===== src/rtl/maxpool_sequencer_if.sv =====
// rtl/maxpool_sequencer_if.sv - pixel, accumulator and pooled-word signals of the maxpool sequencer
interface maxpool_sequencer_if #(
  parameter int OUT_W = 5
);
  logic             iVALID;
  logic             iDATA;
  logic             oREADY;
  logic             oPoolReadEN;
  logic             oPoolWriteEN;
  logic             oPoolDATA;
  logic [6:0]       oPoolADDR;
  logic [OUT_W-1:0] iPoolDATA;
  logic             oVALID;
  logic [OUT_W-1:0] oDATA;
  logic             iREADY;
  logic [6:0]       oROW;

  modport master (
    input  iVALID, iDATA, iPoolDATA, iREADY,
    output oREADY, oPoolReadEN, oPoolWriteEN, oPoolDATA, oPoolADDR,
           oVALID, oDATA, oROW
  );

  modport slave (
    output iVALID, iDATA, iPoolDATA, iREADY,
    input  oREADY, oPoolReadEN, oPoolWriteEN, oPoolDATA, oPoolADDR,
           oVALID, oDATA, oROW
  );
endinterface


===== src/rtl/maxpool_sequencer.sv =====
// rtl/maxpool_sequencer.sv - sequences a binary max-pool accumulator over a raster pixel stream
module maxpool_sequencer #(
  parameter int IN_W = 10,
  parameter int IN_H = 10,
  parameter int POOL = 2
) (
  input  logic iCLK,
  input  logic iRSTn,
  input  logic iSTART,
  output logic oBUSY,
  output logic oDONE,
  maxpool_sequencer_if.master bus
);
  localparam int OUT_W = IN_W / POOL;
  localparam int COL_W = (IN_W > 1) ? $clog2(IN_W) : 1;
  localparam int ROW_W = $clog2(IN_H + 1);

  typedef enum logic [1:0] {IDLE, ACCUM, FLUSH, OUT} stateT;

  stateT            state;
  stateT            nextState;
  logic [COL_W-1:0] col;
  logic [ROW_W-1:0] row;
  logic [OUT_W-1:0] dataReg;
  logic [6:0]       rowReg;
  logic             doneReg;
  logic             accept;
  logic             lastCol;
  logic             lastRowOfPool;
  logic             lastWord;

  assign lastCol       = (col == COL_W'(IN_W - 1));
  assign lastRowOfPool = ((32'(row) % POOL) == POOL - 1);
  // row has already stepped past the final input row when the last word is shown
  assign lastWord      = (row == ROW_W'(IN_H));

  assign bus.oDATA = dataReg;
  assign bus.oROW  = rowReg;
  assign oDONE     = doneReg;
  assign oBUSY     = (state != IDLE);

  always_comb begin
    nextState        = state;
    accept           = 1'b0;
    bus.oREADY       = 1'b0;
    bus.oPoolReadEN  = 1'b0;
    bus.oPoolWriteEN = 1'b0;
    bus.oPoolDATA    = 1'b0;
    bus.oPoolADDR    = 7'd0;
    bus.oVALID       = 1'b0;
    case (state)
      IDLE: begin
        if (iSTART) nextState = ACCUM;
      end
      ACCUM: begin
        bus.oREADY = 1'b1;
        accept     = bus.iVALID;
        if (accept) begin
          bus.oPoolWriteEN = 1'b1;
          bus.oPoolDATA    = bus.iDATA;
          bus.oPoolADDR    = 7'(32'(col) / POOL);
          if (lastCol && lastRowOfPool) nextState = FLUSH;
        end
      end
      FLUSH: begin
        bus.oPoolReadEN = 1'b1;
        nextState       = OUT;
      end
      OUT: begin
        bus.oVALID = 1'b1;
        if (bus.iREADY) nextState = lastWord ? IDLE : ACCUM;
      end
      default: nextState = IDLE;
    endcase
  end

  always_ff @(posedge iCLK or negedge iRSTn) begin
    if (!iRSTn) begin
      state   <= IDLE;
      col     <= '0;
      row     <= '0;
      dataReg <= '0;
      rowReg  <= 7'd0;
      doneReg <= 1'b0;
    end else begin
      state   <= nextState;
      doneReg <= 1'b0;
      case (state)
        IDLE: begin
          if (iSTART) begin
            col    <= '0;
            row    <= '0;
            rowReg <= 7'd0;
          end
        end
        ACCUM: begin
          if (accept) begin
            if (lastCol) begin
              col <= '0;
              row <= row + 1'b1;
            end else begin
              col <= col + 1'b1;
            end
          end
        end
        // the accumulator clears on this same edge, so capture its row now
        FLUSH: dataReg <= bus.iPoolDATA;
        OUT: begin
          if (bus.iREADY) begin
            if (lastWord) doneReg <= 1'b1;
            else          rowReg  <= rowReg + 7'd1;
          end
        end
        default: ;
      endcase
    end
  end
endmodule


===== src/flat_wrapper.sv =====
// flat-port wrapper written by rule: the top's interface ports become plain ports
module maxpool_sequencer_flat 
#(
  parameter int IN_W = 10,
  parameter int IN_H = 10,
  parameter int POOL = 2
)
  (iCLK, iRSTn, iSTART, oBUSY, oDONE, bus_iVALID, bus_iDATA, bus_iPoolDATA, bus_iREADY, bus_oREADY, bus_oPoolReadEN, bus_oPoolWriteEN, bus_oPoolDATA, bus_oPoolADDR, bus_oVALID, bus_oDATA, bus_oROW);
  maxpool_sequencer_if #(.OUT_W((IN_W / POOL))) bus_i ();
  input  logic iCLK;
  input  logic iRSTn;
  input  logic iSTART;
  output logic oBUSY;
  output logic oDONE;
  input wire logic [$bits(bus_i.iVALID)-1:0] bus_iVALID;
  input wire logic [$bits(bus_i.iDATA)-1:0] bus_iDATA;
  input wire logic [$bits(bus_i.iPoolDATA)-1:0] bus_iPoolDATA;
  input wire logic [$bits(bus_i.iREADY)-1:0] bus_iREADY;
  output wire logic [$bits(bus_i.oREADY)-1:0] bus_oREADY;
  output wire logic [$bits(bus_i.oPoolReadEN)-1:0] bus_oPoolReadEN;
  output wire logic [$bits(bus_i.oPoolWriteEN)-1:0] bus_oPoolWriteEN;
  output wire logic [$bits(bus_i.oPoolDATA)-1:0] bus_oPoolDATA;
  output wire logic [$bits(bus_i.oPoolADDR)-1:0] bus_oPoolADDR;
  output wire logic [$bits(bus_i.oVALID)-1:0] bus_oVALID;
  output wire logic [$bits(bus_i.oDATA)-1:0] bus_oDATA;
  output wire logic [$bits(bus_i.oROW)-1:0] bus_oROW;
  assign bus_i.iVALID = bus_iVALID;
  assign bus_i.iDATA = bus_iDATA;
  assign bus_i.iPoolDATA = bus_iPoolDATA;
  assign bus_i.iREADY = bus_iREADY;
  assign bus_oREADY = bus_i.oREADY;
  assign bus_oPoolReadEN = bus_i.oPoolReadEN;
  assign bus_oPoolWriteEN = bus_i.oPoolWriteEN;
  assign bus_oPoolDATA = bus_i.oPoolDATA;
  assign bus_oPoolADDR = bus_i.oPoolADDR;
  assign bus_oVALID = bus_i.oVALID;
  assign bus_oDATA = bus_i.oDATA;
  assign bus_oROW = bus_i.oROW;
  maxpool_sequencer #(.IN_W(IN_W), .IN_H(IN_H), .POOL(POOL)) u_core (.iCLK(iCLK), .iRSTn(iRSTn), .iSTART(iSTART), .oBUSY(oBUSY), .oDONE(oDONE), .bus(bus_i));
endmodule

===== config.mk =====
export PLATFORM = asap7
export DESIGN_NAME = maxpool_sequencer_flat
export DESIGN_NICKNAME = d
export VERILOG_FILES = /design/src/rtl/maxpool_sequencer_if.sv /design/src/rtl/maxpool_sequencer.sv /design/src/flat_wrapper.sv
export SDC_FILE = /design/constraint.sdc
export NUM_CORES = 1
export LEC_CHECK = 0
export CAP_MARGIN = 20
export CORE_ASPECT_RATIO = 1.1
export CORE_MARGIN = 1.5
export CORE_UTILIZATION = 57
export CORNER = TC
export DETAILED_ROUTE_END_ITERATION = 7
export DONT_BUFFER_PORTS = 1
export PLACE_DENSITY_LB_ADDON = 0.1
export RECOVER_POWER = 100
export SLEW_MARGIN = 20
export SYNTH_ARGS = -nofsm -noshare
export SYNTH_HDL_FRONTEND = slang
export SYNTH_SLANG_ARGS = --single-unit
export TNS_END_PERCENT = 1

===== constraint.sdc =====
# times in ps, capacitances in fF
create_clock -name iCLK -period 307 [get_ports iCLK]
set_input_delay 0 -clock iCLK [delete_from_list [all_inputs] [get_ports iCLK]]
set_output_delay 0 -clock iCLK [all_outputs]
set_load 2 [all_outputs]

-- Yosys cells after proc, flatten, opt, wreduce, memory -nomap -nowiden
Index checks and enable logic that the tools add are counted.
- add/sub/neg operators: 3
- $mul: 0
- div/mod/pow operators: 0
- order comparisons: 0
- equal/unequal tests: 12
- shift-type cells: 0
- multiplexer cells: 30
- bitwise logic cells: 0
- reductions and logical operators: 9
- operators by type and width (cell ; count):
    $mux W7 ; 4
    $mux W4 ; 5
    $pmux W4 S2 ; 2
    $pmux W7 S2 ; 1
    $mux W1 ; 12
    $reduce_and A4 Y1 ; 3
    $add A4 B1 Y4 const B ; 2
    $eq A4 B4 Y1 const B ; 2
    $mux W2 ; 4
    $ne A2 B2 Y1 const B ; 4
    $pmux W2 S4 ; 1
    $add A7 B1 Y7 const B ; 1
    $ne A2 B1 Y1 const B ; 3
    $reduce_bool A2 Y1 ; 3
    $eq A2 B2 Y1 const B ; 2
    $mux W3 ; 1
    $reduce_and A3 Y1 ; 1
    $eq A2 B1 Y1 const B ; 1
    $logic_not A2 Y1 ; 1
    $logic_and A1 B1 Y1 ; 1
- flip-flop bits (word level): 23
- bits in latches: 0
- RAM bits: 0
- ROM bits: 0
- input port bits: 11
- output and inout port bits: 26
- word-level logic and storage cells: 60
- memories: 0

-- Depth between registers and ports, before layout
Gate-level depths: netlist (run 1).
- word-level depth: 5
- gate-level depth with buffers: 7

-- Worst setup path before layout (run 1)
OpenSTA, ideal clock, no wires.
- kind: flip-flop to flip-flop
- from: register u_core.state[0]
- to: register u_core.row[3]
- library setup time: 19.9 ps
- data arrival time: 227.3 ps
- data required time: 287.1 ps
- path slack: 59.8 ps
- stages on the path, launching flop included: 8
- clock period less this slack: 247.2 ps
- cells stage by stage: DFFASRHQNx1 BUFx12f NAND3x2 OA31x2 AO21x2 BUFx6f OR3x1 AND3x2
- word-level cells in the longest chain between the ends: 4
- elaborated cells on any way between the ends: 9
- ends and longest elaborated chain (item ; RTL line ; source):
    from (decl) ; maxpool_sequencer.sv:20 ; stateT state;
    from (signal assigned) ; maxpool_sequencer.sv:86 ; state <= nextState;
    $eq A2 B1 Y1 ; maxpool_sequencer.sv:51, maxpool_sequencer.sv:88 ;
    $mux W1 ; maxpool_sequencer.sv:51 ; case (state)
    $ne A2 B1 Y1 (no source line) ; n/a ;
    $reduce_and A4 Y1 (no source line) ; n/a ;
    to (signal assigned) ; maxpool_sequencer.sv:100 ; row <= row + 1'b1;
    to (decl) ; maxpool_sequencer.sv:23 ; logic [ROW_W-1:0] row;
Parallel ways exist; a longest one is shown, timed or not.
A chain may end at the register's enable or synchronous reset.

-- Worst setup path after layout (run 1)
- from: register u_core.state[1]
- to: output bus_oPoolDATA
- word-level cells in the longest chain between the ends: 2
- ends and longest elaborated chain (item ; RTL line ; source):
    $eq A2 B1 Y1 ; maxpool_sequencer.sv:51 ;
    $mux W1 ; maxpool_sequencer.sv:51 ;
    to (decl) ; flat_wrapper.sv:22 ; output wire logic [$bits(bus_i.oPoolDATA)-1:0] bus_oPoolDATA;
No other way between the ends.

==> results of run 1 <==
-- critical path: cells and delay by family (launching register included) --
family                 cells  cell delay, ps
and+or+nand+nor            2              77
DFF                        1              85
buffers and inverters      2              63
-- how the worst max path moves through the flow --
stage | startpoint | to | slack [ps]
after floorplan | u_core.state[0] | u_core.row[3] | 60
after global placement | u_core.state[0] | u_core.row[3] | 49
after detailed placement | u_core.state[0] | u_core.row[3] | 42
after CTS | u_core.state[0] | u_core.row[3] | 37
after global routing | u_core.state[1] | bus_oPoolDATA | 22
final | u_core.state[1] | bus_oPoolDATA | 33
-- cells by family after synthesis --
family / count (synthesis) / synth area share
AOI/OAI and AO/OA: 36 / 0.1932
buffers and inverters: 33 / 0.1105
and+or+nand+nor: 49 / 0.2421
other: 2 / 0.004511
DFF: 23 / 0.4496
-- per-stage QoR --
step	cells	area (um2)	utilization	hold slack (ps)	power [mW]
after detailed placement	207	21.00	0.6417	-20.63	0.3366
after CTS	246	23.84	0.7286	0.1754	0.3944
after global routing	246	23.79	0.7273	0.1839	0.4094
final	246	23.79	0.7273	0.6610	0.3942
after global placement	207	21.00	0.6417	-20.71	0.3309
after floorplan	168	20.48	-	-21.16	0.3285
-- flip-flops by register name, indices dropped and copies added, names as in the netlist --
signal and cells:
u_core.row 4, u_core.oDONE 1, u_core.col 4, u_core.state 2, u_core.bus.oDATA 5, u_core.bus.oROW 7
-- synth_stat cells --
cell,number
DFFASRHQNx1,23
AO221x1,1
INVx1,24
AO32x1,2
NAND3x2,1
NOR2x2,1
AND3x2,1
AND4x1,5
NOR2x1,12
OR3x2,1
OA21x2,2
AO21x2,1
OAI21x1,4
AO21x1,20
NAND2x1,3
BUFx12f,2
TIELOx1,1
OA211x2,2
AOI21x1,1
BUFx6f,1
AND2x2,10
OA31x2,1
TIEHIx1,1
OR3x1,5
OR2x2,4
INVx2,1
AND3x1,3
AO22x1,1
AOI22x1,1
OR4x1,3
BUFx2,5
-- placed cells by master (no fill, tap or decap), drive strengths merged, types with 2 or more instances in the layout --
cell / count
TIEHI: 23
AO32: 2
OR3: 6
OA21: 2
AND4: 5
DFFASRHQN: 23
TIELO: 4
BUF: 42
OR2: 4
NOR2: 13
INV: 25
AO21: 21
AND3: 4
OAI21: 4
NAND2: 3
AND2: 10
OA211: 2
OR4: 3
-- power breakdown --
group | internal [mW] | total (mW) | switching, mW | leakage, nW
sequential | 0.118 | 0.155 | 0.0370 | 3.70
clock | 0.0133 | 0.0388 | 0.0255 | 0.273
combinational | 0.0959 | 0.201 | 0.105 | 11.8
total | 0.227 | 0.394 | 0.167 | 15.8
-- layer usage --
layer | up-vias | share of wire | GRT usage
M1 | 557 | - | -
M2 | 788 | 0.33 | 0.1292
M3 | 107 | 0.50 | 0.1390
M4 | 30 | 0.092 | 0.02026
M5 | 0 | 0.072 | 0.02643
M6 | 0 | 0 | 0
M7 | - | 0 | 0
-- area by class of cell --
| cell class | count | area (um2) |
|---|---|---|
| Tap cell | 44 | 1.283 |
| Multi-Input combinational cell | 85 | 8.442 |
| Sequential cell | 23 | 8.719 |
| Inverter | 25 | 1.094 |
| Fill cell | 174 | 8.923 |
| Tie cell | 27 | 1.181 |
| Timing Repair Buffer | 38 | 2.785 |
| Clock buffer | 4 | 0.2916 |
==> results.toml, run 1 <==
[die]
row_count = 22
io_pins = 37
design.core.area_um2 = 32.72
fp.dieH_um = 9.117
die_area_um2 = 78.05
die_w_um = 8.561
start_util = 0.5927

[drt]
m4WireLength_um = 37
drc = 0
wl_per_cell_um = 1.638
first_pass_iters = 3
wl_m2_um = 133
via_per_inst = 6.024
drt_iter0_markers = 15
dr_wl_m3_um = 202
wirelength_um = 403
ant_nets = 0
num_vias = 1482

[timing]
clock.fmax_ghz = 3.656
layout_setup_ws_ps = 33.47
worst_pin_slew_ps = 97.22
tns_ps = 0
fin_skew_ps = 3.933
finalCritPeriodShare = 0.8910
hold_violations = 0
period_needed_ps = 273.5
max_slew_margin = 0.6962
rsz0062_at_grt = "false"
setup_violations = 0
drv_slew = 0

[clock_network]
cts_tree = "built"
cts_buffers = 3
cts_hold_buf = 35
cts_buffer_depth = 2
cts_setup_buffers = 0
insertion_delay_ps = 48
cts_root_buffer = "BUFx2"
htree_levels = 1
cts_sinks = 23
clk_pin_slew_worst_paths_ps = 38
ctsResizeCount = 0

[power_and_ir_drop]
cellPowerDensity_mw_per_mm2 = 16570
leakage_nw = 15.80
vdd_drop_max_v = 0.01122

[placed_design]
hpwl_um = 287.1
pre_cts_slack_ps = 42.10
port_buffers = 0
gp_congestion = 0.4964

[setup_path]
reg2reg_depth = 5
reg2reg_slack_ps = 35
crit_fanout = 7
crit_type = "flop to output port"
required_ps = 307
crit_chain = "INVx1 -> OR3x2 -> INVx1 -> AND2x2"
cp_slowest_cell = "DFFASRHQNx1"
arrival_ps = 274
timing.rr.start = "u_core.state[0]"
endpoint_kind = "output port"
max_stage_delay_ps = 85
reg2reg_to = "u_core.row[3]"
crit_path_start_kind = "flop"
timing.critical_path.mode_cell = "INVx1"

[grt]
gr-usage-all-layers = 0.06485
overflow = 0
grt_pass1_vias = 1435
grt_max_degree = 24
grt_pass1_wl_um = 658

[min_path]
hold_class = "input pin to flop"
whs_endpoint = "u_core.row[3]"
min_delay_path_depth = 4
hp-start = "iSTART"

[synthesis]
yosysTopAreaCellShare = 0.4496
synth_cell_types = 31
synthTopCellsByArea = "DFFASRHQNx1 (45%), AO21x1 (9.0%), INVx1 (5.4%), NOR2x1 (5.4%), AND2x2 (4.5%)"
synth_cells = 143
synth-seq-cells = 23
synth_top_cell_by_area = "DFFASRHQNx1"
syn_area_per_cell_um2 = 0.1356
ys_seq_area_frac = 0.4496
yosysWarningCount = 1
syn_area_um2 = 19.39

[outcome]
status = "finished clean"

[final_layout]
layout-drive-gt1-share = 0.3267
nets = 214
diodes = 0
syn_to_final_growth_pct = 22.71

[run]
drv_cap = 0
(Power assumes the default switching activity.)
==> run 2: changes to the inputs <==
--- a/config.mk
+++ b/config.mk
@@ -10,6 +10,7 @@
 export CORE_MARGIN = 1.5
 export CORE_UTILIZATION = 57
 export CORNER = TC
+export CTS_BUF_LIST = BUFx4_ASAP7_75t_R BUFx8_ASAP7_75t_R BUFx16f_ASAP7_75t_R
 export DETAILED_ROUTE_END_ITERATION = 7
 export DONT_BUFFER_PORTS = 1
 export PLACE_DENSITY_LB_ADDON = 0.1
==> results.toml, run 2 (synthesis results as in run 1) <==
[power_and_ir_drop]
p_clk_frac = 0.121
comb_power_share = 0.495
intPower_uw = 237.6
sw_frac_of_total = 0.4128
leakage_nw = 16.00
vdd_drop_max_v = 0.01138
p_sw_uw = 167.0
seqPwrFrac = 0.383
cellPowerDensity_mw_per_mm2 = 16920

[clock_network]
insertion_delay_ps = 52
cts_buffers = 3
clk_pin_slew_worst_paths_ps = 24
ctsResizeCount = 0
cts_root_buffer = "BUFx4"
cts_buffer_depth = 2
htree_levels = 1
cts_sinks = 23
cts_setup_buffers = 0
cts_tree = "built"

[drt]
ant_nets = 0
top_layer = "M5"
wl_per_cell_um = 1.634
dr_wl_m3_um = 199
via_per_inst = 5.976
first_pass_iters = 3
drc = 0
wirelength_um = 402
m4WireLength_um = 37
drt_iter0_markers = 26
wl_m2_um = 136
num_vias = 1470

[die]
die_w_um = 8.561
row_count = 22
io_pins = 37
design.core.area_um2 = 32.72
start_util = 0.5927
die_area_um2 = 78.05
fp.dieH_um = 9.117

[timing]
rsz0062_at_grt = "false"
whs_ps = 1.290
setup_violations = 0
drv_slew = 0
max_slew_margin = 0.6911
worst_pin_slew_ps = 98.86
period_needed_ps = 274.2
hold_violations = 0
finalCritPeriodShare = 0.8930
tns_ps = 0
fin_skew_ps = 2.278
clock.fmax_ghz = 3.648

[placed_design]
hpwl_um = 287.1
port_buffers = 0
gp_congestion = 0.4964

[grt]
overflow = 0
grt_max_degree = 24
grt_pass1_vias = 1440
gr-usage-all-layers = 0.06467
grt_pass1_wl_um = 657

[final_layout]
final_common_cell = "BUFx2"
diodes = 0
syn_to_final_growth_pct = 23.31
layout-drive-gt1-share = 0.3267
final_util = 0.7308
layout_common_cells = "BUFx2 (37), INVx1 (25), DFFASRHQNx1 (23), TIEHIx1 (23), AO21x1 (20)"
largest_reg_flops = 7
nets = 214

[setup_path]
cp_slowest_cell = "DFFASRHQNx1"
crit_path_start_kind = "flop"
arrival_ps = 274
critPathBufInv = 2
timing.critical_path.mode_cell = "INVx1"
crit_type = "flop to output port"
crit_chain = "INVx1 -> OR3x2 -> INVx1 -> AND2x2"
required_ps = 307
path_delay_family = "flip-flops"
crit_fanout = 7
max_stage_delay_ps = 81
endpoint_kind = "output port"

[run]
drv_cap = 0

[min_path]
hold_class = "input pin to flop"

[outcome]
status = "finished clean"
[run 2: changes by cell type in the layout (fill, tap and decap cells not counted)]
cell,change
BUFx4,+4
BUFx2,-4
[run 2: layer usage]
| metal | GRT usage | vias to the layer above |
|---|---|---|
| M1 | - | 557 |
| M2 | 0.1287 | 779 |
| M3 | 0.1386 | 106 |
| M4 | 0.02026 | 28 |
| M5 | 0.02643 | 0 |
| M6 | 0 | 0 |
| M7 | 0 | - |
[run 2: layout make-up]
class	count	area (um2)
clock buffers	4	0.4082
fillers	172	8.806
inverters	25	1.094
multi-input cells	85	8.442
flip-flops and latches	23	8.719
well taps	44	1.283
tie cells	27	1.181
repair buffers	38	2.785
[run 2: timing repair]
action                                  CTS  global route
hold endpoints to repair                 40             0
endpoints found under the setup margin    0             0
hold buffers                             35             0
[run 2: worst min-delay path: cells and delay by family]
kind                   cells  cell delay, ps
and+or+nand+nor            2              33
buffers and inverters      2              36
[run 2: worst paths after layout]
| path | from | endpoint | slack, ps | depth (start not counted) |
|---|---|---|---|---|
| max | u_core.state[1] | bus_oPoolDATA | 33 | 4 |
| min | iSTART | u_core.row[3] | 1 | 4 |
| max reg2reg | u_core.state[0] | u_core.row[3] | 38 | 5 |
| min reg2reg | u_core.bus.oROW[5] | u_core.bus.oROW[5] | 75 | 1 |
| max in group asynchronous | iRSTn | u_core.col[1] | 275 | 4 |
| min in group asynchronous | iRSTn | u_core.row[3] | 6 | 4 |
[run 2: power groups by stage]
stage	logic (mW)	clock network, mW	registers (mW)
2_1_floorplan	0.179	0	0.149
3_3_place_gp	0.176	0	0.155
3_5_place_dp	0.180	0	0.157
4_1_cts	0.201	0.0493	0.155
5_1_grt	0.211	0.0520	0.158
6_report	0.200	0.0491	0.155
[run 2: metrics by stage]
step	area, um2	instances	total power [mW]	setup WS, ps
6_report	23.91	246	0.4046	32.85
5_1_grt	23.91	246	0.4203	22.29
4_1_cts	23.95	246	0.4049	40.10
3_5_place_dp	21.00	207	0.3366	42.10
3_3_place_gp	21.00	207	0.3309	48.57
2_1_floorplan	20.48	168	0.3285	59.82
